$ cat src/rtl/mac_seq_ctrl.sv
// Host-side sequencer for a non-pipelined int8/fp16 MAC: configures the datapath,
// streams operand pairs through it, drains, reads the result and hands it back.
module mac_seq_ctrl #(
  parameter int LEN_W        = 8,
  parameter int DRAIN_CYCLES = 1
) (
  input  logic             clk,
  input  logic             rst_n,
  input  logic             start,
  input  logic             job_mode,
  input  logic [LEN_W-1:0] job_len,
  output logic             busy,
  input  logic             op_valid,
  output logic             op_ready,
  input  logic [15:0]      op_a,
  input  logic [15:0]      op_b,
  output logic             mac_cfg,
  output logic             mac_mode,
  output logic             mac_enable,
  output logic             mac_valid,
  output logic             mac_read,
  output logic [15:0]      mac_a,
  output logic [15:0]      mac_b,
  input  logic [15:0]      mac_out,
  input  logic             mac_error,
  output logic [15:0]      result,
  output logic             result_err,
  output logic             result_valid,
  input  logic             result_ready
);

  typedef enum logic [2:0] {
    IDLE   = 3'd0,
    CFG    = 3'd1,
    STREAM = 3'd2,
    DRAIN  = 3'd3,
    READ   = 3'd4,
    DONE   = 3'd5
  } state_t;

  // With len>0 the first DRAIN cycle still carries the final beat, so DRAIN is one cycle longer.
  localparam logic [3:0] DRAIN_LAST_BEAT  = 4'(DRAIN_CYCLES);
  localparam logic [3:0] DRAIN_LAST_EMPTY = 4'(DRAIN_CYCLES - 1);

  state_t           state_reg;
  state_t           state_next;
  logic             mode_reg;
  logic [LEN_W-1:0] len_reg;
  logic [LEN_W-1:0] beat_cnt_reg;
  logic [3:0]       drain_cnt_reg;
  logic             valid_reg;
  logic [15:0]      a_reg;
  logic [15:0]      b_reg;
  logic [15:0]      result_reg;
  logic             err_reg;

  logic             start_accept;
  logic             beat_accept;
  logic             last_beat;
  logic             len_zero;
  logic             drain_done;

  assign len_zero     = (len_reg == '0);
  assign start_accept = (state_reg == IDLE) && start;
  assign beat_accept  = op_valid && op_ready;
  assign last_beat    = beat_accept && (beat_cnt_reg == (len_reg - LEN_W'(1)));
  assign drain_done   = (drain_cnt_reg == (len_zero ? DRAIN_LAST_EMPTY : DRAIN_LAST_BEAT));

  always_comb begin
    state_next = state_reg;
    unique case (state_reg)
      IDLE:    if (start) state_next = CFG;
      CFG:     state_next = len_zero ? DRAIN : STREAM;
      STREAM:  if (last_beat) state_next = DRAIN;
      DRAIN:   if (drain_done) state_next = READ;
      READ:    state_next = DONE;
      DONE:    if (result_ready) state_next = IDLE;
      default: state_next = IDLE;
    endcase
  end

  always_comb begin
    busy         = 1'b0;
    op_ready     = 1'b0;
    mac_cfg      = 1'b0;
    mac_enable   = 1'b0;
    mac_read     = 1'b0;
    result_valid = 1'b0;
    unique case (state_reg)
      IDLE: begin
      end
      CFG: begin
        busy    = 1'b1;
        mac_cfg = 1'b1;
      end
      STREAM: begin
        busy       = 1'b1;
        mac_enable = 1'b1;
        op_ready   = (beat_cnt_reg < len_reg);
      end
      DRAIN: begin
        busy       = 1'b1;
        mac_enable = 1'b1;
      end
      READ: begin
        busy       = 1'b1;
        mac_enable = 1'b1;
        mac_read   = 1'b1;
      end
      DONE: begin
        busy         = 1'b1;
        result_valid = 1'b1;
      end
      default: begin
      end
    endcase
  end

  always_ff @(posedge clk or negedge rst_n) begin
    if (!rst_n) begin
      state_reg     <= IDLE;
      mode_reg      <= 1'b0;
      len_reg       <= '0;
      beat_cnt_reg  <= '0;
      drain_cnt_reg <= '0;
      valid_reg     <= 1'b0;
      a_reg         <= '0;
      b_reg         <= '0;
      result_reg    <= '0;
      err_reg       <= 1'b0;
    end else begin
      state_reg <= state_next;

      if (start_accept) begin
        mode_reg     <= job_mode;
        len_reg      <= job_len;
        beat_cnt_reg <= '0;
      end else if (beat_accept) begin
        beat_cnt_reg <= beat_cnt_reg + LEN_W'(1);
      end

      // Operand registers hold their last value through valid gaps.
      valid_reg <= beat_accept;
      if (beat_accept) begin
        a_reg <= op_a;
        b_reg <= op_b;
      end

      if ((state_reg == DRAIN) && !drain_done) begin
        drain_cnt_reg <= drain_cnt_reg + 4'd1;
      end else begin
        drain_cnt_reg <= '0;
      end

      if (state_reg == READ) begin
        result_reg <= mac_out;
        err_reg    <= mac_error;
      end
    end
  end

  assign mac_mode   = mode_reg;
  assign mac_valid  = valid_reg;
  assign mac_a      = a_reg;
  assign mac_b      = b_reg;
  assign result     = result_reg;
  assign result_err = err_reg;

  cfg_valid_exclusive: assert property (@(posedge clk) disable iff (!rst_n)
    !(mac_cfg && mac_valid));
  read_qualified: assert property (@(posedge clk) disable iff (!rst_n)
    mac_read |-> (mac_enable && !mac_valid));

endmodule

$ cat config.mk
export PLATFORM = asap7
export DESIGN_NAME = mac_seq_ctrl
export DESIGN_NICKNAME = d
export VERILOG_FILES = /design/src/rtl/mac_seq_ctrl.sv
export SDC_FILE = /design/constraint.sdc
export NUM_CORES = 1
export LEC_CHECK = 0
export BUFFER_PORTS_ARGS = -buffer_cell BUFx2_ASAP7_75t_R
export CAP_MARGIN = 40
export CORE_MARGIN = 2
export CORE_UTILIZATION = 45
export CORNER = TC
export CTS_BUF_LIST = BUFx4_ASAP7_75t_R
export DETAILED_ROUTE_END_ITERATION = 12
export PLACE_DENSITY = 0.79
export SYNTH_ARGS = -nofsm -noshare
export SYNTH_HDL_FRONTEND = slang
export SYNTH_SLANG_ARGS = --single-unit
export TNS_END_PERCENT = 30
$ cat constraint.sdc
# times in ps, capacitances in fF
create_clock -name clk -period 448 [get_ports clk]
set_input_delay 67.2 -clock clk [delete_from_list [all_inputs] [get_ports clk]]
set_output_delay 67.2 -clock clk [all_outputs]
set_load 0.5 [all_outputs]
==> results.cfg, run 1 <==
[run_status]
status = finished, final reports clean

[power]
seq_power_share_pct = 45.5
ir_worst_vdd_v = 0.00199
p_comb_share_pct = 7.7
power.internal_mw = 0.170
power_mw = 0.249
switching_power_mw = 0.0786
switching_share_pct = 31.6
p_clk_share_pct = 46.7
power_density_nw_per_um2 = 3500
total_leakage_power_nw = 63.8

[timing]
maxSlewViolCount = 0
slew_headroom_pct = 50.8
rsz0062_at_grt = no
finalCritPeriodShare_pct = 92.7
final-hold-violation-count = 0
tightestPinTransition_ps = 157
finalSetupViolCount = 0
max_freq_ghz = 2.41
skew_ps = 4.14
finalSetupTns_ps = 0
fin_crit_ps = 415

[drt]
viasPerCell = 6.02
wl_um = 1210
ant_nets = 0
drtPass1Iterations = 4
route.detailed.drc = 0
drt_iter0_drc = 98
wl_per_cell_um = 1.82
num_vias = 4012

[layout]
nets = 644
area_growth_pct = 26.1
drive_above_1_share_pct = 43.9
fillers = 640
diodes = 0

[logic_synthesis]
yosys.area.top_type = DFFASRHQNx1
syn_area_per_cell_um2 = 0.145
ys_warn_count = 1
synth-async-reset-ratio_pct = 100
synth_area_um2 = 56.3
syn_inst = 389
synth.top_cell.area_share_pct = 49.8
synth_area_leaders = DFFASRHQNx1 (50%), AND2x2 (8.7%), AO21x1 (7.0%)
synth_cell_types = 37
yosys-top-cells-count = DFFASRHQNx1 (74), INVx1 (68), AND2x2 (56), AO21x1 (45), AO21x2 (17)
yosysMostFrequentCell = DFFASRHQNx1
synth-seq-cells = 74
synth_ff_type = DFFASRHQNx1
yosysSeqAreaShare_pct = 49.8

[cts]
cts_buffers = 9
cts_buffer_depth = 2
root_buffer = BUFx4
htree_levels = 3
ctsHoldBuffers = 0
cts_resized = 0
clock_sink_count = 74
cts_setup_buffers = 0
path_clk_slew_ps = 23
insertion_delay_ps = 62
cts_tree = done

[critical_path]
crit_required_ps = 381
crit_type = reg2out
critPathLaunch = state_reg[1]
slowest_stage = DFFASRHQNx1
cp_cell_sequence = NAND2x1 > OR2x2 > INVx1 > BUFx3 > BUFx2
cpLargestDelayFamily = simple AND/OR/NAND/NOR gates
critPathMaxFanout = 16
crit_buf_inv = 3
arrival_ps = 348
start_kind = flip-flop
critPathMaxStageDelay_ps = 93
crit_path_end_kind = primary output
reg2reg_from = beat_cnt_reg[6]

[flow_run]
maxCapViolCount = 0

[placement]
hpwl_um = 960
io_buffers = 119
gp_congestion = 0.528

[die]
core_um2 = 120
die_x_um = 15.2
fp.dieH_um = 15.2
boundaryPins = 120
start_util_pct = 46.9
rows = 40
dieArea_um2 = 231

[grt]
grt_usage_pct = 6.42
grt_max_degree = 48
grt_overflow = 0
grt_pass1_wl_um = 1920
grt_pass1_vias = 3774

[hold_path]
holdCritStartpoint = job_len[3]
worstHoldPathType = in2reg
[power by group through the flow]
stage | Clock [mW] | Sequential [mW] | Combinational, mW
final | 0.116 | 0.113 | 0.0192
after global routing | 0.125 | 0.113 | 0.0206
after CTS | 0.119 | 0.113 | 0.0191
after detailed placement | 0 | 0.117 | 0.0191
after global placement | 0 | 0.117 | 0.0177
after floorplan | 0 | 0.117 | 0.00441
[final timing paths]
kind | to | slack, ps | cells past startpoint
worst max-delay path | mac_read | 33 | 5
worst max register to register | beat_cnt_reg[0] | 64 | 7
min in group asynchronous | result[2] | 24 | 2
worst min-delay path | len_reg[3] | 22 | 2
worst min register to register | mac_b[4] | 69 | 2
max in group asynchronous | beat_cnt_reg[0] | 332 | 3
[kinds of logic after synthesis]
group                     Yosys count  synth area share [%]
and+or+nand+nor                   123                  21.2
buffers and inverters              89                  9.08
AOI/OAI and AO/OA                  86                  15.2
DFF                                74                  49.8
xor gates and xnor gates           16                  4.55
other                               1                0.0776
[cell type report]
cell class / instances / area, µm² / share of cell area, %
sequential: 74 / 28.1 / 39.5
multi-input combinational: 225 / 23.1 / 32.5
timing repair buffer: 126 / 9.64 / 13.6
tie: 74 / 3.24 / 4.56
inverter: 71 / 3.16 / 4.45
tap: 80 / 2.33 / 3.28
clock buffer: 11 / 1.12 / 1.58
clock inverter: 5 / 0.379 / 0.534
[metal layers]
metal / wire length (µm) / GRT usage (%) / vias to the layer above
M7: 0 / 0 / -
M6: 0 / 0 / 0
M5: 99 / 3.69 / 0
M4: 132 / 2.33 / 78
M3: 556 / 12.1 / 269
M2: 425 / 13.6 / 2113
M1: - / - / 1552
[worst register-to-register path, stage by stage (launching register included)]
cell	delay (ps)
DFFASRHQNx1	91
XOR2x2	50
OR4x1	39
AO21x2	34
NAND3x2	20
INVx2	48
XNOR2x2	68
AND2x2	20
[cell usage in the layout (no fill, tap or decap), types with 3 or more instances in the layout]
cell         Yosys  routed
XNOR2x2          8       8
OR4x1            3       3
NAND2x1          8       8
TIEHIx1          1      74
OA21x2           7       7
BUFx3            1       6
INVx1           68      68
AND4x1           5       5
AND3x1           9       9
NOR3x1           3       3
OAI21x1          5       5
AND5x1           7       7
OR3x1           11      11
AOI21x1          3       3
INVx2            2       4
AND2x4           7       7
XOR2x2           8       8
AND2x2          56      56
OA211x2          3       3
OR2x2            3       3
INVx3            1       3
BUFx2           10     119
AO21x1          45      45
BUFx4            0      11
DFFASRHQNx1     74      74
NOR2x1           8       8
AO21x2          17      17
[per-stage QoR]
step	instances	setup WS [ps]	utilization [%]	hold slack, ps	instance area [µm²]
2_1_floorplan	462	116	-	46.0	59.5
3_3_place_gp	649	81.4	57.5	69.8	69.1
3_5_place_dp	650	77.3	57.9	69.9	69.5
4_1_cts	666	29.6	59.1	20.2	71.0
5_1_grt	666	16.1	59.1	19.0	71.0
6_report	666	32.8	59.1	22.3	71.0
(Power assumes the default switching activity.)
==> inputs of run 2 (changes only) <==
Settings changed: CELL_PAD_IN_SITES_DETAIL_PLACEMENT set to 1, CELL_PAD_IN_SITES_GLOBAL_PLACEMENT set to 1, CORE_UTILIZATION 45 to 43, PLACE_DENSITY 0.79 to 0.91.
==> results.cfg, run 2 (synthesized netlist as in run 1, its figures left out) <==
[power]
switching_power_mw = 0.0788
total_leakage_power_nw = 62.7
power.internal_mw = 0.165
seq_power_share_pct = 46.4
ir_worst_vdd_v = 0.00146
p_comb_share_pct = 7.5
switching_share_pct = 32.3
power_density_nw_per_um2 = 3460
power_mw = 0.244
p_clk_share_pct = 46.1

[critical_path]
crit_path_end_kind = primary output
crit_required_ps = 381
reg2reg_depth = 8
arrival_ps = 359
critPathMaxFanout = 19
start_kind = flip-flop
crit_type = reg2out

[grt]
grt_busiest_layer = M2
grt_overflow = 0
grt_pass1_vias = 4028
m3_usage_pct = 13.3
grt_use_m4_pct = 2.57
grt_usage_pct = 6.88
m2_usage_pct = 13.5
grt_max_degree = 39
grt_pass1_wl_um = 2100

[layout]
diodes = 0
layout.cells.most_common = BUFx2
area_growth_pct = 25.1
drive_above_1_share_pct = 43.6
fin_util_pct = 55.9
final_cell_mix = BUFx2 (119), DFFASRHQNx1 (74), TIEHIx1 (74), INVx1 (67), AND2x2 (56)
nets = 641

[die]
start_util_pct = 44.7
dieArea_um2 = 239
core_um2 = 126
die_x_um = 15.4
boundaryPins = 120
rows = 41
fp.dieH_um = 15.4

[drt]
route.detailed.drc = 0
viasPerCell = 6.12
drt_iter0_drc = 118
wl_um = 1350
wl_per_cell_um = 2.03
ant_nets = 0
drtPass1Iterations = 4
num_vias = 4062

[cts]
root_buffer = BUFx4
cts_setup_buffers = 0
cts_buffer_depth = 2
cts_buffers = 9
cts_tree = done
insertion_delay_ps = 64
path_clk_slew_ps = 24
clock_sink_count = 74
htree_levels = 3

[timing]
slew_headroom_pct = 42.4
finalSetupViolCount = 0
finalSetupTns_ps = 0
final-hold-violation-count = 0
skew_ps = 4.90
rsz0062_at_grt = no
max_freq_ghz = 2.35
fin_crit_ps = 426
finalCritPeriodShare_pct = 95.1
tightestPinTransition_ps = 184
maxSlewViolCount = 0

[placement]
io_buffers = 119
gp_congestion = 0.539
hpwl_um = 1080

[run_status]
status = finished, final reports clean

[flow_run]
maxCapViolCount = 0

[hold_path]
whs_path_depth = 2
worstHoldPathType = in2reg
[run 2: cell count changes in the layout (fill, tap and decap cells not counted)]
cell	previous run	this run
BUFx3	6	3
BUFx24	1	0
INVx4	0	1
INVx2	4	5
INVx5	0	1
BUFx4	11	10
INVx6	1	0
INVx3	3	2
BUFx6f	0	1
INVx1	68	67
[run 2: timing repair]
action / in CTS / in global routing
resized for setup: 1 / 0
setup endpoints to repair: 1 / 0
hold buffers: 0 / 0
[run 2: layout make-up]
| cell class | count | area, µm² |
|---|---|---|
| sequential | 74 | 28.1 |
| tie | 74 | 3.24 |
| clock inverter | 5 | 0.379 |
| timing repair buffer | 123 | 9.08 |
| inverter | 71 | 3.18 |
| multi-input combinational | 225 | 23.1 |
| fill | 923 | 55.7 |
| tap | 82 | 2.39 |
| clock buffer | 10 | 1.02 |
[run 2: stage by stage]
step / instances / hold slack [ps] / worst slack [ps] / instance area (µm²)
finish: 664 / 21.3 / 21.8 / 70.5
global route: 664 / 15.7 / 4.43 / 70.5
CTS: 664 / 18.3 / 20.4 / 70.5
detailed placement: 649 / 69.6 / 64.6 / 69.1
global placement: 649 / 69.7 / 76.2 / 69.1
floorplan: 462 / 46.0 / 116 / 59.5
[run 2: power groups by stage]
stage	clock network, mW	registers, mW	logic, mW
after global placement	0	0.117	0.0180
final	0.112	0.113	0.0183
after CTS	0.115	0.113	0.0182
after detailed placement	0	0.117	0.0182
after global routing	0.120	0.113	0.0197
after floorplan	0	0.117	0.00441
[run 2: metal layers]
layer	wire, µm	vias to the layer above
M1	-	1545
M2	495	2207
M3	622	219
M4	108	91
M5	121	0
M6	0	0
M7	0	-
[run 2: critical path: stages, from the launching register on]
cell	delay [ps]
DFFASRHQNx1	97
NAND2x1	52
OR2x2	53
INVx2	40
AO21x1	31
BUFx2	19
[run 2: path summary, 6_finish.rpt]
check                             start         endpoint  slack, ps
max                        state_reg[0]       mac_enable         22
min                          job_len[4]       len_reg[4]         21
max reg2reg                state_reg[0]  beat_cnt_reg[0]         56
min reg2reg                    mac_a[0]         mac_a[0]         69
max in group asynchronous         rst_n       result_err        301
min in group asynchronous         rst_n        result[4]         24
==> inputs of run 3 (changes only) <==
--- a/constraint.sdc
+++ b/constraint.sdc
@@ -4,2 +4,2 @@
 set_output_delay 67.2 -clock clk [all_outputs]
-set_load 0.5 [all_outputs]
+set_load 10 [all_outputs]
==> results.cfg, run 3 (synthesized netlist as in run 1, its figures left out) <==
[run_status]
status = finished, final reports clean

[grt]
m2_usage_pct = 14.1
grt_pass1_wl_um = 2120
grt_pass1_vias = 4034
grt_max_degree = 39
grt_use_m4_pct = 2.96
m3_usage_pct = 13.3
grt_overflow = 0
grt_usage_pct = 6.89
grt_busiest_layer = M2

[die]
core_um2 = 126
die_x_um = 15.4
boundaryPins = 120
fp.dieH_um = 15.4
dieArea_um2 = 239
rows = 41
start_util_pct = 44.7

[timing]
finalCritPeriodShare_pct = 91.1
setup_ws_ps = 40.0
finalSetupViolCount = 0
fin_crit_ps = 408
final-hold-violation-count = 0
max_freq_ghz = 2.45
tightestPinTransition_ps = 174
rsz0062_at_grt = no
slew_headroom_pct = 45.6
holdWs_ps = 20.3
finalSetupTns_ps = 0
maxSlewViolCount = 0
skew_ps = 4.56

[flow_run]
maxCapViolCount = 0

[drt]
drtPass1Iterations = 4
route.detailed.drc = 0
num_vias = 4055
ant_nets = 0
viasPerCell = 6.06
wl_um = 1350
drt_iter0_drc = 52
wl_per_cell_um = 2.02

[layout]
fillers = 936
drive_above_1_share_pct = 44.0
seqCellArea_um2 = 28.1
multi_input_area_um2 = 23.1
layout.cells.most_common = BUFx2
final_cell_mix = BUFx2 (119), DFFASRHQNx1 (74), TIEHIx1 (74), INVx1 (68), AND2x2 (56)
fin_util_pct = 56.2
area_growth_pct = 25.9
diodes = 0
nets = 645

[cts]
insertion_delay_ps = 64
path_clk_slew_ps = 25
htree_levels = 3
root_buffer = BUFx4
cts_resized = 0
ctsHoldBuffers = 0
clock_sink_count = 74
cts_tree = done
cts_buffers = 9
cts_buffer_depth = 2
cts_setup_buffers = 0

[critical_path]
slowest_stage = DFFASRHQNx1
start_kind = flip-flop
critPathMaxStageDelay_ps = 93
reg2reg_depth = 8
crit_type = reg2out
critPathMaxFanout = 7
crit_required_ps = 381
worst-r2r-setup-slack_ps = 62
crit_path_end_kind = primary output
rr_endpoint = beat_cnt_reg[0]
arrival_ps = 341
reg2reg_from = beat_cnt_reg[5]
cp_cell_sequence = INVx3 > AO22x2 > AOI221x1 > OR4x2 > AND2x2 > BUFx2

[power]
power_density_nw_per_um2 = 3550
power_mw = 0.251
ir_worst_vdd_v = 0.00168
total_leakage_power_nw = 63.7

[hold_path]
whs_path_depth = 2
holdCritStartpoint = job_len[2]
worstHoldPathType = in2reg
min_to = len_reg[2]

[placement]
gp_congestion = 0.552
place_ws_ps = 70.5
io_buffers = 119
hpwl_um = 1070
## run 3: cell count changes in the layout (fill, tap and decap cells not counted), sizes merged
cell  before  now
INV       76   77
BUF      133  137
## run 3: how the worst max path moves through the flow
stage | cells past startpoint | slack [ps] | from | endpoint
floorplan | 7 | 79 | state_reg[1] | mac_enable
global placement | 8 | 75 | state_reg[0] | beat_cnt_reg[0]
detailed placement | 8 | 70 | state_reg[0] | beat_cnt_reg[0]
CTS | 5 | 4 | state_reg[0] | mac_read
global route | 5 | 26 | beat_cnt_reg[6] | op_ready
finish | 6 | 40 | beat_cnt_reg[5] | op_ready
## run 3: routing by layer
layer	wire length, µm	up-vias
M6	0	0
M3	629	219
M1	-	1554
M5	96	0
M2	506	2195
M4	116	87
M7	0	-
## run 3: power by group
group / internal (mW) / switching, mW
Sequential: 0.113 / 0
Combinational: 0.00738 / 0.0110
Clock: 0.0465 / 0.0734
## run 3: worst max-delay path: cells and delay by family (launching register included)
family / cells / cell delay [ps]
flops: 1 / 93
simple gates: 2 / 80
buf+inv: 2 / 57
compound gates: 2 / 44
## run 3: cell type report
cell class                      count  share of cell area, %
Inverter                           71                   4.46
Tap cell                           82                   3.37
Multi-Input combinational cell    225                   32.6
Timing Repair Buffer              127                   13.3
Clock inverter                      6                  0.719
Clock buffer                       10                   1.44
Sequential cell                    74                   39.5
Tie cell                           74                   4.56
## run 3: stage by stage
step	instance area, µm²	instances
2_1_floorplan	59.5	462
3_3_place_gp	69.1	650
3_5_place_dp	69.1	650
4_1_cts	70.7	666
5_1_grt	70.9	669
6_report	70.9	669
